===== config.mk =====
export PLATFORM = asap7
export DESIGN_NAME = sevenseg_scan_ctrl
export DESIGN_NICKNAME = d
export VERILOG_FILES = /design/src/rtl/sevenseg_pkg.sv /design/src/rtl/sevenseg_scan_timer.sv /design/src/rtl/sevenseg_scan_ctrl.sv
export SDC_FILE = /design/constraint.sdc
export NUM_CORES = 1
export LEC_CHECK = 0
export ABC_CLOCK_PERIOD_IN_PS = 687
export BUFFER_PORTS_ARGS = -buffer_cell BUFx2_ASAP7_75t_R
export CORE_AREA = 1 1 15.2 15.4
export CORNER = WC
export CTS_CLUSTER_DIAMETER = 25
export DETAILED_ROUTE_END_ITERATION = 16
export DIE_AREA = 0 0 16.2 16.4
export PLACE_DENSITY = 0.49
export SYNTH_ARGS = -nofsm -noshare
export SYNTH_HDL_FRONTEND = slang
export SYNTH_SLANG_ARGS = --single-unit

===== constraint.sdc =====
# times in ps, capacitances in fF
create_clock -name clk -period 687 [get_ports clk]
set_clock_uncertainty 20 [all_clocks]
set_input_delay 68.7 -clock clk [delete_from_list [all_inputs] [get_ports clk]]
set_output_delay 68.7 -clock clk [all_outputs]
set_load 5 [all_outputs]

===== src/rtl/sevenseg_pkg.sv =====
// Shared types and glyph table for the multiplexed seven-segment scanner.
// Glyphs are active-high {g,f,e,d,c,b,a}; pin polarity is applied at the top.
package sevenseg_pkg;

    typedef struct packed {
        logic [3:0] value;
        logic       dp;
        logic       blank;
    } digit_cell_t;

    localparam digit_cell_t CELL_RST = '{value: 4'h0, dp: 1'b0, blank: 1'b0};

    localparam logic [6:0] SEG_LUT [16] = '{
        7'h3F, 7'h06, 7'h5B, 7'h4F, 7'h66, 7'h6D, 7'h7D, 7'h07,
        7'h7F, 7'h6F, 7'h77, 7'h7C, 7'h39, 7'h5E, 7'h79, 7'h71
    };

    function automatic logic [6:0] hex2seg(input logic [3:0] v);
        return SEG_LUT[v];
    endfunction

endpackage


===== src/rtl/sevenseg_scan_timer.sv =====
// Slot timing: free-running tick counter, PWM phase, digit scan index, frame pulse.
// scan_idx advances on the last counter value of each slot; frame_done is the cycle after the wrap.
module sevenseg_scan_timer #(
    parameter int NUM_DIGITS = 8,
    parameter int TICK_DIV   = 65536,
    parameter int BRIGHT_W   = 4,
    localparam int AW        = $clog2(NUM_DIGITS)
) (
    input  logic                clk,
    input  logic                reset_n,
    output logic [BRIGHT_W-1:0] phase,
    output logic [AW-1:0]       scan_idx,
    output logic                frame_done
);

    localparam int            TW       = $clog2(TICK_DIV);
    localparam logic [TW-1:0] CNT_LAST = TW'(TICK_DIV - 1);
    localparam logic [AW-1:0] IDX_LAST = AW'(NUM_DIGITS - 1);

    logic [TW-1:0] cnt_q, cnt_d;
    logic [AW-1:0] scan_idx_q, scan_idx_d;
    logic          frame_done_q, frame_done_d;
    logic          slot_tick;

    always_comb begin
        slot_tick    = (cnt_q == CNT_LAST);
        cnt_d        = cnt_q + TW'(1);
        scan_idx_d   = scan_idx_q;
        frame_done_d = 1'b0;
        if (slot_tick) begin
            if (scan_idx_q == IDX_LAST) begin
                scan_idx_d   = '0;
                frame_done_d = 1'b1;
            end else begin
                scan_idx_d = scan_idx_q + AW'(1);
            end
        end
    end

    always_ff @(posedge clk or negedge reset_n) begin
        if (!reset_n) begin
            cnt_q        <= '0;
            scan_idx_q   <= '0;
            frame_done_q <= 1'b0;
        end else begin
            cnt_q        <= cnt_d;
            scan_idx_q   <= scan_idx_d;
            frame_done_q <= frame_done_d;
        end
    end

    // PWM phase is the slow end of the counter so each duty step is a contiguous run.
    assign phase      = cnt_q[TW-1 -: BRIGHT_W];
    assign scan_idx   = scan_idx_q;
    assign frame_done = frame_done_q;

endmodule


===== src/rtl/sevenseg_scan_ctrl.sv =====
// Multiplexed seven-segment controller: digit register file, leading-zero suppression, PWM.
// Pins are registered: one cycle behind scan_idx/cells; writes show on the second edge.
module sevenseg_scan_ctrl
    import sevenseg_pkg::*;
#(
    parameter int NUM_DIGITS = 8,
    parameter int TICK_DIV   = 65536,
    parameter int BRIGHT_W   = 4,
    parameter bit ACTIVE_LOW = 1'b1,
    localparam int AW        = $clog2(NUM_DIGITS)
) (
    input  logic                  clk,
    input  logic                  reset_n,
    input  logic                  wr_en,
    input  logic [AW-1:0]         wr_addr,
    input  logic [3:0]            wr_data,
    input  logic                  wr_dp,
    input  logic                  wr_blank,
    input  logic                  clr,
    input  logic [BRIGHT_W-1:0]   brightness,
    input  logic                  lz_blank_en,
    output logic [6:0]            segments,
    output logic                  dp,
    output logic [NUM_DIGITS-1:0] anode,
    output logic [AW-1:0]         scan_idx,
    output logic                  frame_done
);

    digit_cell_t cells_q [NUM_DIGITS];
    digit_cell_t cells_d [NUM_DIGITS];

    logic [BRIGHT_W-1:0] phase;
    logic [AW-1:0]       scan_idx_w;

    logic [NUM_DIGITS-1:0] supp;
    logic                  above_dark;
    digit_cell_t           cur;
    logic                  dark, lit;

    logic [6:0]            seg_q, seg_d;
    logic                  dp_q, dp_d;
    logic [NUM_DIGITS-1:0] anode_q, anode_d;

    sevenseg_scan_timer #(
        .NUM_DIGITS (NUM_DIGITS),
        .TICK_DIV   (TICK_DIV),
        .BRIGHT_W   (BRIGHT_W)
    ) u_timer (
        .clk        (clk),
        .reset_n    (reset_n),
        .phase      (phase),
        .scan_idx   (scan_idx_w),
        .frame_done (frame_done)
    );

    // Address decode by equality so indices beyond the last digit simply match nothing.
    always_comb begin
        for (int i = 0; i < NUM_DIGITS; i++) begin
            cells_d[i] = cells_q[i];
            if (clr) begin
                cells_d[i] = CELL_RST;
            end else if (wr_en && (wr_addr == AW'(i))) begin
                cells_d[i] = '{value: wr_data, dp: wr_dp, blank: wr_blank};
            end
        end
    end

    always_ff @(posedge clk or negedge reset_n) begin
        if (!reset_n) begin
            for (int i = 0; i < NUM_DIGITS; i++) begin
                cells_q[i] <= CELL_RST;
            end
        end else begin
            for (int i = 0; i < NUM_DIGITS; i++) begin
                cells_q[i] <= cells_d[i];
            end
        end
    end

    // Walk from the most significant digit down; a zero only hides while everything above is dark.
    always_comb begin
        supp       = '0;
        above_dark = 1'b1;
        for (int i = NUM_DIGITS - 1; i >= 0; i--) begin
            supp[i]    = lz_blank_en && (i != 0) && (cells_q[i].value == 4'h0)
                         && !cells_q[i].dp && above_dark;
            above_dark = above_dark && (supp[i] || cells_q[i].blank);
        end
    end

    always_comb begin
        cur     = cells_q[scan_idx_w];
        dark    = cur.blank || supp[scan_idx_w];
        lit     = (&brightness) || (phase < brightness);
        seg_d   = dark ? 7'h00 : hex2seg(cur.value);
        dp_d    = !dark && cur.dp;
        anode_d = '0;
        if (!dark && lit) begin
            anode_d = NUM_DIGITS'(1) << scan_idx_w;
        end
    end

    always_ff @(posedge clk or negedge reset_n) begin
        if (!reset_n) begin
            seg_q   <= '0;
            dp_q    <= 1'b0;
            anode_q <= '0;
        end else begin
            seg_q   <= seg_d;
            dp_q    <= dp_d;
            anode_q <= anode_d;
        end
    end

    // Flops hold active-high intent; polarity is a constant inversion on the way out.
    assign segments = seg_q ^ {7{ACTIVE_LOW}};
    assign dp       = dp_q ^ ACTIVE_LOW;
    assign anode    = anode_q ^ {NUM_DIGITS{ACTIVE_LOW}};
    assign scan_idx = scan_idx_w;

endmodule


==> After elaboration in Yosys (flattened, before gate mapping) <==
Memory sizes are Yosys's and may differ from the RTL's.
Index checks and enable logic that the tools add are counted.
{ "classes": {"n_lt_le_gt_ge": 4, "eq_ne": 9, "n_addsub": 2, "shift": 1, "n_reduce_logical": 68, "bitwise_logic": 5, "mux": 28} }
{ "op_table": {"columns": ["cell", "count"], "rows": [
  ["$mux W6", 18],
  ["$logic_and A1 B1 Y1", 35],
  ["$logic_not A4 Y1", 7],
  ["$mux W7", 3],
  ["$bmux W6 S3", 1],
  ["$add A16 B1 Y16 const B", 1],
  ["$eq A16 B16 Y1 const B", 1],
  ["$reduce_bool A2 Y1", 8],
  ["$eq A3 B3 Y1 const B", 5],
  ["$logic_not A1 Y1", 8],
  ["$logic_or A1 B1 Y1", 8],
  ["$mux W8", 1],
  ["$not A8 Y8", 1],
  ["$shl A1 B3 Y8 const A", 1],
  ["$not A7 Y7", 1],
  ["$eq A3 B2 Y1 const B", 2],
  ["$ge A5 B5 Y1 const B", 1],
  ["$not A4 Y5", 1],
  ["$ge A4 B4 Y1 const B", 1],
  ["$lt A3 B4 Y1 const B", 1],
  ["$lt A4 B4 Y1", 1],
  ["$not A3 Y4", 1],
  ["$reduce_and A4 Y1", 1],
  ["$add A3 B1 Y3 const B", 1],
  ["6 further kinds", 8]
]} }
{ "totals": {"register_bits": 84, "output_inout_bits": 20, "mem_bits_ro": 112, "n_memories": 1, "inputBits": 18} }
{ "mem_list": {"columns": ["memory", "words", "width", "rd", "rd_clocked_by_memory_dff", "wr", "line", "rtl"], "rows": [
  ["(name not given)", 16, 7, 1, 0, 0, "sevenseg_pkg.sv:19", "return SEG_LUT[v];"]
]} }

==> Logic depth before layout (Yosys ltp) <==
Gate-level depths: netlist (run 1).
{ "depth": {"depth_word": 26, "depth_mapped": 9} }

==> Hierarchy <==
Synthesis (run 1) repeated with hierarchy kept, for this count alone.
{ "hier_totals": {"hier_cells": 507, "area_unflattened_um2": 72.186} }
{ "modules_own_cells": {"columns": ["mod", "cells_per_inst", "area_each_um2", "seq_area_each_um2", "n_inst"], "rows": [
  ["sevenseg_scan_ctrl", 433, 58.991, 24.261, 1],
  ["sevenseg_scan_timer", 74, 13.195, 7.582, 1]
]} }

==> Least setup slack after synthesis (run 1) <==
OpenSTA, ideal clock, no wires.
{ "synth_path": {"path_type": "register -> register", "start": "register u_timer.cnt_q[1]", "end": "register u_timer.scan_idx_q[2] (netlist: u_timer.scan_idx[2])", "required_time_ps": 627.3, "arrival_time_ps": 490.3, "n_path_buf": 0, "synth_period_minus_slack_ps": 550.0, "path_stages_with_launch": 7, "slack_ps": 137.0, "cell_sequence": "DFFASRHQNx1 > OR5x1 > OR4x1 > OR2x2 > OR5x1 > OR3x1 > XNOR2x1"} }
{ "synth_between": {"elab_chain_len": 1} }
{ "synth_rtl": {"columns": ["element", "line", "rtl"], "rows": [
  ["start: declaration", "sevenseg_scan_timer.sv:20", "logic [TW-1:0] cnt_q, cnt_d;"],
  ["start signal: assignment", "sevenseg_scan_timer.sv:46", "cnt_q <= cnt_d;"],
  ["$eq A16 B16 Y1", "sevenseg_scan_timer.sv:26", "slot_tick = (cnt_q == CNT_LAST);"],
  ["end signal: assignment", "sevenseg_scan_timer.sv:47", "scan_idx_q <= scan_idx_d;"],
  ["end: declaration", "sevenseg_scan_timer.sv:21", "logic [AW-1:0] scan_idx_q, scan_idx_d;"]
]} }
No other way between the ends.
A chain may end at the register's enable or synchronous reset.

==> Final worst setup path (run 1) <==
Same ends and word-level chain as after synthesis.

==> results.tsv, run 1 <==
stage	metric	value	unit
run_status	status	finished clean	
final_layout	drive_gt1_frac	0.3279	
sta	tightestPinTransition	211.8	ps
route	dr_wl_m3	633	microns
grt	grt_pass1_vias	4064	
floorplan	row_count	53	
power	powerDensity	2350	mW/mm^2
route	drtIter0Drc	96	
floorplan	ios	38	
critical_path	crit_type	flop to flop	
clock_tree	cts.repair.resized	0	
power	total_power	0.1784	mW
sta	rsz0062_at_grt	no	
route	ant_nets	0	
clock_tree	htree_num_levels	3	
synth	syn_inst	489	
sta	setup_viol	0	
floorplan	die_y	16.40	microns
clock_tree	cts.sinks	84	
synth	yosysUniqueCellTypes	30	
clock_tree	cts_buffers	9	
final_layout	finish.utilization	0.3750	
hold_path	hold_path_class	input pin to flop	
critical_path	crit_required	727	ps
clock_tree	clockRootBuffer	BUFx4	
sta	setup-tns-final	0	ps
synth	synth-seq-cells	84	
final_layout	multi_input_area	30.37	sq um
final_layout	syn_to_final_growth	9.139	%
final_layout	register_area	31.84	sq um
clock_tree	cts_setup_buffers	0	
synth	synth_warnings	1	
critical_path	arrival	617	ps
grt	use_m2	0.1655	
route	first_pass_iters	3	
clock_tree	clk_latency	98	ps
placement	dp_hpwl	978.5	microns
final_layout	final_nets	568	
floorplan	start_util	0.3436	
sta	maxSlewViolCount	0	
grt	grt_use_m4	0.01521	
sta	max-slew-margin-rel	0.3382	
clock_tree	cts_tree	built	
critical_path	startpoint_type	flop	
synth	synth_area	69.56	sq um
final_layout	layout_common_cells	DFFASRHQNx1, TIEHIx1, NAND2x1, OA211x2, BUFx2	
critical_path	cp-end-kind	flop	
final_layout	insertedDiodeCount	0	
route	wirelength_m2	632	microns
grt	gr-usage-m3	0.1190	
flow_run	drv_cap	0	
clock_tree	clkTransAtPathRegs	46	ps
critical_path	cp_max_fo	4	
grt	grt_usage	0.06482	
grt	grt_pass1_wl	2.180	mm
power	p_leak	802.0	nW
synth	synth.avg_cell_area	0.1423	sq um
grt	grt_max_degree	44	
placement	port_buffers	37	
route	drc	0	
route	routed_wl	1.380	mm
synth	ys_seq_area_frac	0.4578	
route	wl_m4	86	microns
sta	finalCriticalPeriod	576.9	ps
final_layout	n_fill_cell	1039	
grt	busiest_layer	M2	
grt	grt_overflow	0	
floorplan	fp.dieArea	265.7	sq um
placement	place.gp.congestion	0.5665	
route	routed_via_density	6.746	
power	ir_drop	0.0008170	V
sta	hold_viol	0	
floorplan	die_w	16.20	microns
floorplan	fp.coreArea	202.5	sq um
clock_tree	clockBufferDepth	2	
sta	finalCritPeriodShare	0.8398	
sta	max_freq	1733	MHz
route	wire_per_inst	2.088	microns
route	num_vias	4459	
[kinds of logic (layout without fill, tap and decap cells)]
logic type	Yosys count	count (layout)	synth area share
AOI/OAI and AO/OA	110	110	0.1824
xor gates and xnor gates	12	12	0.02788
adders and majority gates	1	1	0.001886
buffers and inverters	113	96	0.1050
DFF	84	84	0.4578
other	1	84	0.0006288
and+or+nand+nor	168	168	0.2245
[cell usage after synthesis]
cell type / count / area (sq um)
BUFx2: 75 / 5.468
OR2x2: 4 / 0.3499
NAND2x1: 78 / 6.823
XNOR2x2: 1 / 0.1604
DFFASRHQNx1: 84 / 31.84
AOI21x1: 2 / 0.2333
MAJx2: 1 / 0.1312
TIEHIx1: 1 / 0.04374
NOR3x1: 4 / 0.6415
AO22x1: 1 / 0.1312
AOI22x1: 1 / 0.1458
OA21x2: 9 / 0.9185
XNOR2x1: 1 / 0.1750
AO221x1: 2 / 0.2916
AO21x1: 8 / 0.6998
AND4x1: 18 / 1.837
OR5x1: 3 / 0.3499
BUFx3: 4 / 0.3499
XOR2x2: 10 / 1.604
OR3x1: 24 / 2.100
AOI221x1: 1 / 0.2041
AND5x1: 5 / 0.5832
AND3x1: 5 / 0.4374
OR4x1: 9 / 0.9185
OAI21x1: 7 / 0.8165
AND2x2: 16 / 1.400
NOR2x1: 2 / 0.1750
OA22x2: 1 / 0.1458
OA211x2: 78 / 9.098
INVx1: 34 / 1.487
[where the power goes]
part / internal (mW) / total [mW] / leakage [nW] / switching [mW]
Sequential: 0.0729 / 0.0758 / 167 / 0.00274
Combinational: 0.0114 / 0.0281 / 603 / 0.0162
Clock: 0.0316 / 0.0745 / 31.6 / 0.0429
Total: 0.116 / 0.178 / 802 / 0.0618
[stage by stage]
| step | setup slack, ps | cells | hold WS [ps] | cell area (sq um) |
|---|---|---|---|---|
| final | 110.1 | 661 | 9.495 | 75.92 |
| after global routing | 99.41 | 661 | 3.017 | 75.92 |
| after CTS | 109.0 | 661 | 7.536 | 75.92 |
| after detailed placement | 115.4 | 642 | 71.83 | 73.67 |
| after global placement | 120.7 | 642 | 70.12 | 73.67 |
| after floorplan | 137.0 | 572 | 20.45 | 73.19 |
[what timing repair did]
| action | in CTS | in global routing |
|---|---|---|
| hold endpoints to repair | 41 | 0 |
| hold buffers | 3 | 0 |
| setup endpoints to repair | 0 | 0 |
[path summary, 6_finish.rpt]
check,slack (ps),cells past startpoint,to,from
max,110,6,u_timer.scan_idx[2],u_timer.cnt_q[1]
min,9,2,cells_q[14],wr_data[0]
max reg2reg,110,6,u_timer.scan_idx[2],u_timer.cnt_q[1]
min reg2reg,72,0,u_timer.cnt_q[0],u_timer.cnt_q[0]
max in group asynchronous,472,4,cells_q[45],reset_n
min in group asynchronous,13,3,anode_q[0],reset_n
[critical path: stages, from the launching register on]
cell         delay, ps
DFFASRHQNx1        117
OR5x1              100
OR4x1               75
OR2x2               50
OR5x1               90
OR3x1               66
XNOR2x1             22
[layer usage]
metal / share of wire / up-vias
M1: - / 1701
M3: 0.46 / 180
M4: 0.062 / 22
M7: 0 / -
M5: 0.020 / 0
M6: 0 / 0
M2: 0.46 / 2556
[registers in the layout, indices dropped and copies added (netlist names)]
register / count
anode_q: 8
u_timer.scan_idx: 3
cells_q: 48
seg_q: 7
u_timer.cnt_q: 16
dp_q: 1
u_timer.frame_done: 1
[cell type report]
cell class	instances	area share
Tie cell	84	0.04840
Timing Repair Buffer	46	0.04513
Clock inverter	5	0.009218
Inverter	34	0.01959
Sequential cell	84	0.4194
Tap cell	106	0.04071
Multi-Input combinational cell	291	0.4000
Clock buffer	11	0.01748
No activity file was read; power rests on OpenSTA's default activity.
==> inputs of run 2 (changes only) <==
--- a/config.mk
+++ b/config.mk
@@ -5,14 +5,14 @@
 export SDC_FILE = /design/constraint.sdc
 export NUM_CORES = 1
 export LEC_CHECK = 0
-export ABC_CLOCK_PERIOD_IN_PS = 687
+export ABC_CLOCK_PERIOD_IN_PS = 470
 export BUFFER_PORTS_ARGS = -buffer_cell BUFx2_ASAP7_75t_R
 export CORE_AREA = 1 1 15.2 15.4
 export CORNER = WC
 export CTS_CLUSTER_DIAMETER = 25
 export DETAILED_ROUTE_END_ITERATION = 16
 export DIE_AREA = 0 0 16.2 16.4
-export PLACE_DENSITY = 0.49
+export PLACE_DENSITY = 0.51
 export SYNTH_ARGS = -nofsm -noshare
 export SYNTH_HDL_FRONTEND = slang
 export SYNTH_SLANG_ARGS = --single-unit
==> constraint.sdc (replaced) <==
# times in ps, capacitances in fF
create_clock -name clk -period 470 [get_ports clk]
set_clock_uncertainty 20 [all_clocks]
set_input_delay 47 -clock clk [delete_from_list [all_inputs] [get_ports clk]]
set_output_delay 47 -clock clk [all_outputs]
set_load 5 [all_outputs]
==> results.tsv, run 2 (synthesis gave the netlist of run 1 again) <==
stage	metric	value	unit	change
placement	port_buffers	37		unchanged
clock_tree	cts.sinks	84		unchanged
floorplan	die_y	16.40	microns	unchanged
final_layout	layout_common_cells	BUFx2, DFFASRHQNx1, TIEHIx1, NAND2x1, OA211x2		was DFFASRHQNx1, TIEHIx1, NAND2x1, OA211x2, BUFx2
final_layout	finish.utilization	0.4108		was 0.3750
placement	place_ws	-21.47	ps	was 115.4 ps
grt	gr-usage-m3	0.1274		was 0.1190
route	routed_via_density	6.671		was 6.746
critical_path	crit_required	542	ps	was 727 ps
clock_tree	clk_latency	97	ps	was 98 ps
final_layout	final_nets	645		was 568
sta	holdWs	3.075	ps	was 9.495 ps
critical_path	slowest_delay	94	ps	was 117 ps
route	ant_nets	0		unchanged
critical_path	cp_max_fo	15		was 4
power	powerDensity	3179	mW/mm^2	was 2350 mW/mm^2
final_layout	syn_to_final_growth	19.56	%	was 9.139%
sta	max_freq	2014	MHz	was 1733 MHz
critical_path	arrival	568	ps	was 617 ps
route	first_pass_iters	4		was 3
grt	grt_usage	0.06852		was 0.06482
power	total_power	0.2644	mW	was 0.1784 mW
grt	use_m2	0.1743		was 0.1655
critical_path	cp_slowest_cell	DFFASRHQNx1		unchanged
final_layout	drive_gt1_frac	0.4193		was 0.3279
final_layout	n_fill_cell	1050		was 1039
clock_tree	cts_tree	built		unchanged
final_layout	fin_cells	738		was 661
placement	dpl_cell_area	78.98	sq um	was 73.67 sq um
floorplan	fp.dieArea	265.7	sq um	unchanged
clock_tree	htree_num_levels	3		unchanged
placement	place.gp.congestion	0.5665		unchanged
run_status	violations	negative setup slack		
grt	grt_use_m4	0.02038		was 0.01521
grt	grt_overflow	0		unchanged
final_layout	top_register	cells_q		unchanged
clock_tree	clockBufferDepth	2		unchanged
final_layout	insertedDiodeCount	0		unchanged
route	drc	0		unchanged
final_layout	register_area	31.84	sq um	unchanged
sta	tightestPinTransition	171.7	ps	was 211.8 ps
power	p_leak	988.1	nW	was 802.0 nW
placement	placed_cells	705		was 642
route	drtIter0Drc	138		was 96
critical_path	cp-end-kind	flop		unchanged
final_layout	largest_reg_flops	48		unchanged
floorplan	row_count	53		unchanged
sta	maxSlewViolCount	0		unchanged
critical_path	cp_cell_sequence	BUFx6f, BUFx6f, NAND2x1, OA211x2, OR3x1, AND2x2, OR4x1, OA211x2		was OR5x1, OR4x1, OR2x2, OR5x1, OR3x1, XNOR2x1
power	ir_drop	0.001032	V	was 0.0008170 V
final_layout	reg.largest.list	cells_q: 48 flops, u_timer.cnt_q: 16 flops, anode_q: 8 flops		unchanged
sta	setup-tns-final	-307.8	ps	was 0 ps
hold_path	hold_path_class	input pin to async pin		was input pin to flop
sta	rsz0062_at_grt	yes		was no
floorplan	start_util	0.3436		unchanged
clock_tree	cts_buffers	9		unchanged
sta	setup_viol	20		was 0
sta	setup_slack	-26.43	ps	was 110.1 ps
flow_run	drv_cap	0		unchanged
route	wire_per_inst	1.973	microns	was 2.088 microns
route	routed_wl	1.456	mm	was 1.380 mm
clock_tree	clkTransAtPathRegs	42	ps	was 46 ps
run_status	status	finished, violations left		was finished clean
grt	grt_max_degree	49		was 44
floorplan	die_w	16.20	microns	unchanged
sta	hold_viol	0		unchanged
sta	max-slew-margin-rel	0.4636		was 0.3382
final_layout	multi_input_area	30.63	sq um	was 30.37 sq um
sta	finalCriticalPeriod	496.4	ps	was 576.9 ps
sta	finalCritPeriodShare	1.056		was 0.8398
grt	grt_pass1_wl	2.312	mm	was 2.180 mm
critical_path	startpoint_type	flop		unchanged
route	num_vias	4923		was 4459
clock_tree	clockRootBuffer	BUFx4		unchanged
placement	dp_hpwl	1.051	mm	was 978.5 microns
critical_path	crit_type	flop to flop		unchanged
grt	grt_pass1_vias	4524		was 4064
final_layout	layout_commonest_cell	BUFx2		
floorplan	ios	38		unchanged
grt	busiest_layer	M2		unchanged
final_layout	stdcell_area	83.16	sq um	was 75.92 sq um
floorplan	fp.coreArea	202.5	sq um	unchanged
-- run 2: cell types whose count changed in the layout (fill, tap and decap cells not counted), sizes merged --
cell,delta
BUF,+77
-- run 2: critical path: cells and delay by family (launching register included) --
kind / cells / cell delay [ps]
AOI/OAI and AO/OA: 2 / 116
DFF: 1 / 94
buffers and inverters: 2 / 80
and+or+nand+nor: 4 / 178
-- run 2: path summary, 6_finish.rpt --
path,startpoint,to,slack (ps),depth (start not counted)
hold / removal,reset_n,seg_q[4],3,4
hold reg to reg,u_timer.cnt_q[11],u_timer.cnt_q[11],89,1
setup reg to reg,u_timer.scan_idx[0],seg_q[5],-26,8
max in group asynchronous,reset_n,cells_q[43],370,4
setup / recovery,u_timer.scan_idx[0],seg_q[5],-26,8
min in group clk,wr_blank,cells_q[24],18,3
-- run 2: layout make-up --
class,count,share of cell area
clock buffer,11,0.01595
clock inverter,5,0.008415
inverter,34,0.01858
multi-input combinational,291,0.3683
sequential,84,0.3829
tap,106,0.03717
tie,84,0.04418
timing repair buffer,123,0.1245
-- run 2: power by group --
group | leakage [nW] | total, mW | switching, mW | internal, mW
clock | 31.6 | 0.109 | 0.0624 | 0.0462
combinational | 790 | 0.0459 | 0.0255 | 0.0196
sequential | 167 | 0.110 | 0.00311 | 0.107
-- run 2: timing repair --
action	CTS	global route
endpoints found under the setup margin	20	23
gates cloned	0	1
hold buffers	9	0
hold endpoints to repair	88	0
pin swaps	5	15
setup buffers	1	6
-- run 2: metal layers --
metal / vias up / routed length [microns]
M2: 2838 / 636
M4: 26 / 108
M3: 203 / 686
M7: - / 0
M5: 0 / 24
M6: 0 / 0
M1: 1856 / -
==> inputs of run 3 (changes only) <==
--- a/config.mk
+++ b/config.mk
@@ -16,3 +16,4 @@
 export SYNTH_ARGS = -nofsm -noshare
 export SYNTH_HDL_FRONTEND = slang
 export SYNTH_SLANG_ARGS = --single-unit
+export TNS_END_PERCENT = 50
==> results.tsv, run 3 (synthesis gave the netlist of run 1 again) <==
stage	metric	value	unit	change
final_layout	finish.utilization	0.4070		was 0.4108
floorplan	die_w	16.20	microns	unchanged
route	dr_wl_m3	686	microns	unchanged
grt	grt_usage	0.06805		was 0.06852
sta	setup_viol	21		was 20
final_layout	insertedDiodeCount	0		unchanged
grt	grt_pass1_vias	4471		was 4524
critical_path	regToRegEndpoint	anode_q[0]		was seg_q[5]
placement	place_ws	-33.75	ps	was -21.47 ps
sta	holdWs	16.93	ps	was 3.075 ps
floorplan	ios	38		unchanged
critical_path	arrival	555	ps	was 568 ps
final_layout	multi_input_area	30.38	sq um	was 30.63 sq um
clock_tree	clockBufferDepth	2		unchanged
route	first_pass_iters	4		unchanged
route	routed_wl	1.455	mm	was 1.456 mm
sta	tightestPinTransition	201.5	ps	was 171.7 ps
final_layout	reg.largest.list	cells_q: 48 flops, u_timer.cnt_q: 16 flops, anode_q: 8 flops		unchanged
route	wl_m4	108	microns	unchanged
critical_path	cp.depth	8		unchanged
final_layout	drive_gt1_frac	0.4139		was 0.4193
flow_run	drv_cap	0		unchanged
critical_path	cp-end-kind	flop		unchanged
sta	maxSlewViolCount	0		unchanged
final_layout	fin_cells	739		was 738
route	wire_per_inst	1.969	microns	was 1.973 microns
sta	hold_viol	0		unchanged
placement	placed_cells	706		was 705
hold_path	hold_path_class	input pin to flop		was input pin to async pin
critical_path	r2r_slack	-32	ps	was -26 ps
power	total_power	0.2638	mW	was 0.2644 mW
route	routed_via_density	6.681		was 6.671
clock_tree	cts.sinks	84		unchanged
route	drtIter0Drc	146		was 138
grt	grt_overflow	0		unchanged
clock_tree	clkTransAtPathRegs	44	ps	was 42 ps
clock_tree	clockRootBuffer	BUFx4		unchanged
route	num_vias	4937		was 4923
final_layout	largest_reg_flops	48		unchanged
placement	place.gp.congestion	0.5664		was 0.5665
run_status	violations	negative setup slack		unchanged
power	ir_drop	0.0009336	V	was 0.001032 V
power	powerDensity	3201	mW/mm^2	was 3179 mW/mm^2
route	drc	0		unchanged
critical_path	r2r_start	u_timer.scan_idx[0]		unchanged
hold_path	hold_path_depth	3		
clock_tree	clk_latency	98	ps	was 97 ps
critical_path	slowest_delay	100	ps	was 94 ps
floorplan	fp.dieArea	265.7	sq um	unchanged
critical_path	cp_slowest_cell	DFFASRHQNx1		unchanged
route	wirelength_m2	635	microns	was 636 microns
critical_path	cpMostUsedCell	BUFx6f		
critical_path	cp_cell_sequence	BUFx6f, BUFx3, NAND2x1, OA211x2, OR5x1, AOI22x1, BUFx6f, AND5x1		was BUFx6f, BUFx6f, NAND2x1, OA211x2, OR3x1, AND2x2, OR4x1, OA211x2
final_layout	layout_commonest_cell	BUFx2		unchanged
sta	rsz0062_at_grt	yes		unchanged
critical_path	crit_type	flop to flop		unchanged
critical_path	critical_path_buf_inv_count	3		was 2
placement	dp_hpwl	1.058	mm	was 1.051 mm
critical_path	cp_max_fo	15		unchanged
sta	setup_slack	-32.42	ps	was -26.43 ps
final_layout	top_register	cells_q		unchanged
critical_path	path_delay_family	simple AND/OR/NAND/NOR gates		unchanged
grt	grt_pass1_wl	2.287	mm	was 2.312 mm
clock_tree	cts_tree	built		unchanged
floorplan	row_count	53		unchanged
sta	finalCritPeriodShare	1.069		was 1.056
route	ant_nets	0		unchanged
floorplan	fp.coreArea	202.5	sq um	unchanged
placement	port_buffers	37		unchanged
final_layout	final_nets	646		was 645
critical_path	crit_required	522	ps	was 542 ps
critical_path	reg2regPathDepth	8		unchanged
final_layout	register_area	31.84	sq um	unchanged
sta	finalCriticalPeriod	502.4	ps	was 496.4 ps
grt	grt_max_degree	49		unchanged
critical_path	crit_end	anode_q[0]		was seg_q[5]
floorplan	die_y	16.40	microns	unchanged
sta	max_freq	1990	MHz	was 2014 MHz
critical_path	startpoint_type	flop		unchanged
clock_tree	cts_buffers	9		unchanged
final_layout	layout_common_cells	BUFx2, DFFASRHQNx1, TIEHIx1, NAND2x1, OA211x2		unchanged
run_status	status	finished, violations left		unchanged
power	p_leak	959.7	nW	was 988.1 nW
final_layout	n_fill_cell	1037		was 1050
critical_path	critPathLaunch	u_timer.scan_idx[0]		unchanged
final_layout	syn_to_final_growth	18.47	%	was 19.56%
clock_tree	htree_num_levels	3		unchanged
sta	max-slew-margin-rel	0.3702		was 0.4636
floorplan	start_util	0.3436		unchanged
-- run 3: worst register-to-register path, delay by kind of cell (launching register included) --
kind | cells | stage delay, ps
simple gates | 3 | 156
buf+inv | 3 | 119
flops | 1 | 100
compound gates | 2 | 85
-- run 3: area by class of cell --
| type | count | share of cell area |
|---|---|---|
| Sequential cell | 84 | 0.3864 |
| Clock buffer | 11 | 0.01610 |
| Tie cell | 84 | 0.04459 |
| Clock inverter | 5 | 0.008493 |
| Inverter | 34 | 0.01822 |
| Tap cell | 106 | 0.03751 |
| Multi-Input combinational cell | 291 | 0.3687 |
| Timing Repair Buffer | 124 | 0.1200 |
-- run 3: power breakdown --
group / total, mW / internal (mW) / switching [mW] / leakage, nW
Combinational: 0.0455 / 0.0193 / 0.0254 / 761
Clock: 0.108 / 0.0462 / 0.0621 / 31.6
Sequential: 0.110 / 0.107 / 0.00315 / 167
-- run 3: metrics by stage --
step	setup TNS [ps]	area (sq um)
final	-447.6	82.41
after global routing	-655.2	82.41
after CTS	-416.9	82.09
after detailed placement	-466.8	79.07
after global placement	-412.9	79.07
after floorplan	-695.2	73.63
-- run 3: worst min path at each step --
stage | from | end
3_3_place_gp | reset_n | seg_q[4]
6_report | wr_blank | cells_q[0]
4_1_cts | wr_blank | cells_q[12]
2_1_floorplan | reset_n | anode_q[0]
5_1_grt | wr_blank | cells_q[0]
3_5_place_dp | reset_n | seg_q[4]
-- run 3: routing by layer --
| layer | GRT usage | part of all wire | up-vias |
|---|---|---|---|
| M7 | 0 | 0 | - |
| M6 | 0 | 0 | 0 |
| M5 | 0.01908 | 0.017 | 0 |
| M4 | 0.01610 | 0.074 | 27 |
| M3 | 0.1261 | 0.47 | 241 |
| M2 | 0.1733 | 0.44 | 2811 |
| M1 | - | - | 1858 |
-- run 3: repair_timing --
action	4_1_cts	5_1_grt
endpoints found under the setup margin	22	22
pin swaps	7	3
setup buffers	3	4
endpoints found under the hold margin	76	0
gates resized for setup	2	1
hold buffers	10	0
